--- src/rtl/cpu_seq_pkg.sv ---
// cpu_seq_pkg: shared state encoding for the multi-cycle sequencer
package cpu_seq_pkg;
  localparam int ST_W = 3;
  typedef enum logic [ST_W-1:0] {
    IDLE   = 3'd0,
    FETCH  = 3'd1,
    DECODE = 3'd2,
    EXEC   = 3'd3,
    MEM    = 3'd4,
    WB     = 3'd5,
    ERR    = 3'd7
  } state_t;
endpackage

--- src/rtl/cpu_sequencer_if.sv ---
// cpu_sequencer_if: memory handshakes, decoder intent and datapath strobes
interface cpu_sequencer_if;
  logic imem_req;
  logic imem_ack;
  logic ir_load;
  logic dec_valid;
  logic dec_regwrite;
  logic dec_memwrite;
  logic dec_is_load;
  logic dmem_req;
  logic dmem_we;
  logic dmem_ack;
  logic rf_we;
  logic pc_en;
  modport master (
    output imem_req, ir_load, dmem_req, dmem_we, rf_we, pc_en,
    input  imem_ack, dmem_ack, dec_valid, dec_regwrite, dec_memwrite, dec_is_load
  );
  modport slave (
    input  imem_req, ir_load, dmem_req, dmem_we, rf_we, pc_en,
    output imem_ack, dmem_ack, dec_valid, dec_regwrite, dec_memwrite, dec_is_load
  );
endinterface

--- src/rtl/cpu_sequencer_seq_watchdog.sv ---
// seq_watchdog: wait-cycle counter that flags when MEM_TIMEOUT is reached
module seq_watchdog #(
  parameter int MEM_TIMEOUT = 15
) (
  input  logic clk,
  input  logic rst,
  input  logic clr,
  input  logic en,
  output logic timeout
);
  localparam int W = $clog2(MEM_TIMEOUT + 2);
  logic [W-1:0] cnt;
  assign timeout = en && cnt == W'(MEM_TIMEOUT);
  // count waiting cycles, holding at the limit so it never wraps
  always_ff @(posedge clk)
    if (rst || clr) cnt <= '0;
    else if (en && !timeout) cnt <= cnt + 1'b1;
endmodule

--- src/rtl/cpu_sequencer.sv ---
// cpu_sequencer: multi-cycle FETCH/DECODE/EXEC/MEM/WB control with debug run/step/halt
module cpu_sequencer
  import cpu_seq_pkg::*;
#(
  parameter int MEM_TIMEOUT = 15,
  parameter int CNT_W       = 32
) (
  input  logic             clk,
  input  logic             rst,
  input  logic             run,
  input  logic             step,
  input  logic             halt_req,
  cpu_sequencer_if.master  bus,
  output logic             busy,
  output logic             err,
  output logic [ST_W-1:0]  state,
  output logic [CNT_W-1:0] retired
);
  state_t st, nxt;
  logic step_mode, halt_pend, waiting, timeout;
  assign waiting      = st == FETCH || st == MEM;
  assign bus.imem_req = st == FETCH;
  assign bus.ir_load  = st == FETCH && bus.imem_ack;
  assign bus.dmem_req = st == MEM;
  assign bus.dmem_we  = st == MEM && bus.dec_memwrite;
  assign bus.rf_we    = st == WB && bus.dec_regwrite && !bus.dec_memwrite;
  assign bus.pc_en    = st == WB;
  assign busy         = st != IDLE && st != ERR;
  assign err          = st == ERR;
  assign state        = st;
  seq_watchdog #(.MEM_TIMEOUT(MEM_TIMEOUT)) u_wd (
    .clk     (clk),
    .rst     (rst),
    .clr     (!waiting),
    .en      (waiting),
    .timeout (timeout)
  );
  // state register, debug mode flags and retirement counter
  always_ff @(posedge clk)
    if (rst) begin
      st        <= IDLE;
      step_mode <= 1'b0;
      halt_pend <= 1'b0;
      retired   <= '0;
    end else begin
      st <= nxt;
      if (st == IDLE && (run || step)) step_mode <= !run;
      else if (st == WB && nxt == IDLE) step_mode <= 1'b0;
      if (st == WB) halt_pend <= 1'b0;
      else if (busy && halt_req) halt_pend <= 1'b1;
      if (st == WB) retired <= retired + 1'b1;
    end
  // next-state decode; ack beats timeout in the same cycle
  always_comb begin
    nxt = st;
    case (st)
      IDLE:    nxt = (run || step) ? FETCH : IDLE;
      FETCH:   nxt = bus.imem_ack ? DECODE : timeout ? ERR : FETCH;
      DECODE:  nxt = (!bus.dec_valid || (bus.dec_memwrite && bus.dec_is_load)) ? ERR : EXEC;
      EXEC:    nxt = (bus.dec_memwrite || bus.dec_is_load) ? MEM : WB;
      MEM:     nxt = bus.dmem_ack ? WB : timeout ? ERR : MEM;
      WB:      nxt = (halt_pend || halt_req || step_mode) ? IDLE : FETCH;
      default: nxt = ERR;
    endcase
  end
endmodule
--- src/flat_wrapper.sv ---
// flat-port wrapper written by rule: the top's interface ports become plain ports
module cpu_sequencer_flat import cpu_seq_pkg::*;
#(
  parameter int MEM_TIMEOUT = 15,
  parameter int CNT_W       = 32
)
  (clk, rst, run, step, halt_req, busy, err, state, retired, bus_imem_req, bus_ir_load, bus_dmem_req, bus_dmem_we, bus_rf_we, bus_pc_en, bus_imem_ack, bus_dmem_ack, bus_dec_valid, bus_dec_regwrite, bus_dec_memwrite, bus_dec_is_load);
  cpu_sequencer_if bus_i ();
  input  logic clk;
  input  logic rst;
  input  logic run;
  input  logic step;
  input  logic halt_req;
  output logic busy;
  output logic err;
  output logic [ST_W-1:0] state;
  output logic [CNT_W-1:0] retired;
  output wire logic [$bits(bus_i.imem_req)-1:0] bus_imem_req;
  output wire logic [$bits(bus_i.ir_load)-1:0] bus_ir_load;
  output wire logic [$bits(bus_i.dmem_req)-1:0] bus_dmem_req;
  output wire logic [$bits(bus_i.dmem_we)-1:0] bus_dmem_we;
  output wire logic [$bits(bus_i.rf_we)-1:0] bus_rf_we;
  output wire logic [$bits(bus_i.pc_en)-1:0] bus_pc_en;
  input wire logic [$bits(bus_i.imem_ack)-1:0] bus_imem_ack;
  input wire logic [$bits(bus_i.dmem_ack)-1:0] bus_dmem_ack;
  input wire logic [$bits(bus_i.dec_valid)-1:0] bus_dec_valid;
  input wire logic [$bits(bus_i.dec_regwrite)-1:0] bus_dec_regwrite;
  input wire logic [$bits(bus_i.dec_memwrite)-1:0] bus_dec_memwrite;
  input wire logic [$bits(bus_i.dec_is_load)-1:0] bus_dec_is_load;
  assign bus_imem_req = bus_i.imem_req;
  assign bus_ir_load = bus_i.ir_load;
  assign bus_dmem_req = bus_i.dmem_req;
  assign bus_dmem_we = bus_i.dmem_we;
  assign bus_rf_we = bus_i.rf_we;
  assign bus_pc_en = bus_i.pc_en;
  assign bus_i.imem_ack = bus_imem_ack;
  assign bus_i.dmem_ack = bus_dmem_ack;
  assign bus_i.dec_valid = bus_dec_valid;
  assign bus_i.dec_regwrite = bus_dec_regwrite;
  assign bus_i.dec_memwrite = bus_dec_memwrite;
  assign bus_i.dec_is_load = bus_dec_is_load;
  cpu_sequencer #(.MEM_TIMEOUT(MEM_TIMEOUT), .CNT_W(CNT_W)) u_core (.clk(clk), .rst(rst), .run(run), .step(step), .halt_req(halt_req), .bus(bus_i), .busy(busy), .err(err), .state(state), .retired(retired));
endmodule
--- config.mk ---
export PLATFORM = ihp-sg13g2
export DESIGN_NAME = cpu_sequencer_flat
export DESIGN_NICKNAME = d
export VERILOG_FILES = /design/src/rtl/cpu_seq_pkg.sv /design/src/rtl/cpu_sequencer_if.sv /design/src/rtl/cpu_sequencer_seq_watchdog.sv /design/src/rtl/cpu_sequencer.sv /design/src/flat_wrapper.sv
export SDC_FILE = /design/constraint.sdc
export NUM_CORES = 1
export LEC_CHECK = 0
export ABC_AREA = 0
export BUFFER_PORTS_ARGS = -buffer_cell sg13g2_buf_2
export CAP_MARGIN = 20
export CORE_ASPECT_RATIO = 0.7
export CORE_MARGIN = 20
export CORE_UTILIZATION = 54
export CTS_BUF_LIST = sg13g2_buf_16
export DETAILED_ROUTE_END_ITERATION = 16
export GPL_TIMING_DRIVEN = 0
export HOLD_SLACK_MARGIN = 0.12
export PLACE_DENSITY = 0.81
export SYNTH_ARGS = -nofsm -noshare
export SYNTH_HDL_FRONTEND = slang
export SYNTH_SLANG_ARGS = --single-unit
export TNS_END_PERCENT = 20
--- constraint.sdc ---
create_clock -name clk -period 1.4 [get_ports clk]
set_input_delay 0.28 -clock clk [delete_from_list [all_inputs] [get_ports clk]]
set_output_delay 0.28 -clock clk [all_outputs]
set_load 0.005 [all_outputs]
==> metrics <==
grt ovf 0; RSZ-0062 raised after global routing yes; slew margin rel. 0.876; failing checks setup timing; crit path launch type flop; share of post-route cells with drive strength above 1 0.233; IO Count 54; Worst Setup EP u_core.retired[30]$_SDFFE_PP0P_; fin crit period approximately 1400 ps; placer congestion estimate ~0.54; count leader, synth dfrbpq_1; CTS clk-pin slew, worst paths 20 ps; sequential-to-total area share from yosys stat 0.521; H-tree lvl count 3; Num CTS Buffers 9; status finished with violations; fin util 0.794; top post-synthesis cells by area dfrbpq_1 (52%), xor2_1 (8.5%), nor2_1 (7.4%), nand3_1 (3.7%), nand4_1 (3.6%); Max Slew Vio Count 0; Main synth FF type dfrbpq_1; pre-CTS WS -257 ps; IO Port Bufs between 50 and 60; core area 6920 um2; reg2reg setup slack -10 ps; total power about 3.3 mW; DR iter-0 viols about 130; Layout Area Growth over Synthesis 39.3%; Worst Setup End Kind flop; post-synthesis register bit count 42; area share of the largest cell type after synthesis 0.521; TAP cells 0; PD cells 592 nW/um2; clock tree buffer depth 2; Final WS setup -11.2 ps; fin crit share 1.01; pin slew with the least headroom to its limit 310 ps; drt first pass iters 4; wire length on Metal3 around 3600 um; CP required 1430 ps; GRT Util Overall 0.0690; std cell rows 18; Die Height 112 um; Vias/cell approximately 5.3; maximum vdd drop 0.00397 V; Critical R2R Capture u_core.retired[30]$_SDFFE_PP0P_; commonest cells in the netlist dfrbpq_1 (42), nor2_1 (40), xor2_1 (23); Max Clk Rate about 0.71 GHz; worst setup path startpoint u_core.retired[19]$_SDFFE_PP0P_; mean post-synth cell area ~17 um2; via count about 2000; vias in the first global route slightly below 2000; first-pass GRT wire length between 10000 and 15000 um; Fin Hold WS a little under 300 ps; Hold Path Class reg2reg; Hold Vio Cnt, Final 0; critical path type reg2reg; CTS root buf buf_16; Max Cap Viol 0; DR DRC count 0; reg2reg path depth 7; Crit Reg-Reg Startpoint u_core.retired[19]$_SDFFE_PP0P_; WL Metal4 276 um; clock skew just over 3 ps; Arrival @ worst endpoint about 1400 ps; initial core utilization 0.570; max-fanout violation count 0; initial antenna violation count 0; Metal2 WL 4490 um; die area approximately 16000 um2; Die Width 142 um; library cells used by synthesis 24; count of final setup violators 2; WL final approximately 8400 um; worst-path fanout max 5; number of routed nets with antenna violations 0; Cells after Synth 233; pin count of the biggest net entering global routing 9; dominant cell type by area after synthesis dfrbpq_1; CTS tree done; n_diodes 0; Post-Syn Area 3950 um2; leakage power between 100 and 150 nW; nets between 300 and 400; HPWL Detailed ~5700 um; Wirelength per Cell between 20 and 25 um; Skew-Pair Late Insertion Delay 160 ps; cts hold-fix bufs 0; clk sink count 42; Yosys warnings 1
==> how the worst min path moves through the flow <==
stage,startpoint,to,slack (ps),cells past startpoint
2_1_floorplan,u_core.step_mode$_SDFFE_PP0P_,u_core.step_mode$_SDFFE_PP0P_,270,2
3_3_place_gp,u_core.step_mode$_SDFFE_PP0P_,u_core.step_mode$_SDFFE_PP0P_,280,2
3_5_place_dp,u_core.step_mode$_SDFFE_PP0P_,u_core.step_mode$_SDFFE_PP0P_,280,2
4_1_cts,u_core.step_mode$_SDFFE_PP0P_,u_core.step_mode$_SDFFE_PP0P_,290,2
5_1_grt,u_core.u_wd.cnt[2]$_SDFFE_PP0P_,u_core.u_wd.cnt[2]$_SDFFE_PP0P_,310,2
6_report,u_core.u_wd.cnt[4]$_SDFFE_PP0P_,u_core.u_wd.cnt[3]$_SDFFE_PP0P_,290,1
==> metrics by stage <==
| step | area, um2 | setup TNS, ps | std cells |
|---|---|---|---|
| after floorplan | 4240 | 0 | 274 |
| after global placement | 4720 | -318 | 327 |
| after detailed placement | 4790 | -2650 | 336 |
| after CTS | 5320 | 0 | 358 |
| after global routing | 5500 | -310 | 373 |
| final | 5500 | -12.1 | 373 |
==> per-layer routing <==
layer,part of all wire,global-route usage
Metal2,0.53,0.178
Metal4,0.033,0
Metal5,0,0
Metal3,0.43,0.107
==> what timing repair did <==
item	CTS	global route
resized for setup	10	17
setup buffers	7	19
setup endpoints to repair	21	20
pin swaps	5	10
==> cell type report <==
| cell class | instances | area [um2] |
|---|---|---|
| clock inverters | 6 | 32.7 |
| multi-input cells | 171 | 1770 |
| tie cells | 42 | 305 |
| plain buffers | 7 | 61.7 |
| flip-flops and latches | 42 | 2060 |
| fillers | 288 | 1430 |
| clock buffers | 9 | 408 |
| repair buffers | 87 | 809 |
| inverters | 9 | 49.0 |
==> layout by cell type, fill, tap and decap left out <==
cell      instances
buf_16            9
nor2_1           38
and2_1            7
buf_1            28
dfrbpq_1         38
dfrbpq_2          4
and3_1            7
nand4_1          13
or2_1             1
inv_1            15
xnor2_1           9
nor4_2            2
buf_4             2
buf_8             4
nand2_1          10
nor4_1            2
nor3_2            2
nor2b_1           1
a21oi_2           2
tiehi            42
buf_2            60
nand3_1          16
nand3b_1          1
nor2_2            2
nand2b_1          2
o21ai_1           9
nor3_1            9
xor2_1           23
or3_1             5
a21oi_1          10
==> critical path, stage by stage (launching register included) <==
cell	delay, ps
dfrbpq_1	250
nand4_1	130
buf_2	130
nor4_2	210
nand4_1	190
buf_4	130
or3_1	170
a21oi_2	70
==> power breakdown <==
part / switching (mW) / internal [mW] / total [mW]
logic: 0.123 / 0.110 / 0.233
clock network: 0.382 / 0.945 / 1.33
registers: 0.0196 / 1.67 / 1.69
total: 0.524 / 2.73 / 3.25
==> registers in the layout, summed over array words and instances (netlist names) <==
register,cells
u_core.u_wd.cnt,5
u_core.state,3
u_core.halt_pend,1
u_core.retired,32
u_core.step_mode,1
==> logic make-up after synthesis <==
kind of cell	count (synthesis)	synth area share
flip-flops	42	0.521
XOR/XNOR	32	0.118
AND/OR/NAND/NOR	118	0.273
other	1	0.00184
buffers and inverters	19	0.0382
AO/OA/AOI/OAI	21	0.0483
Power figures use the tool's default switching activity.
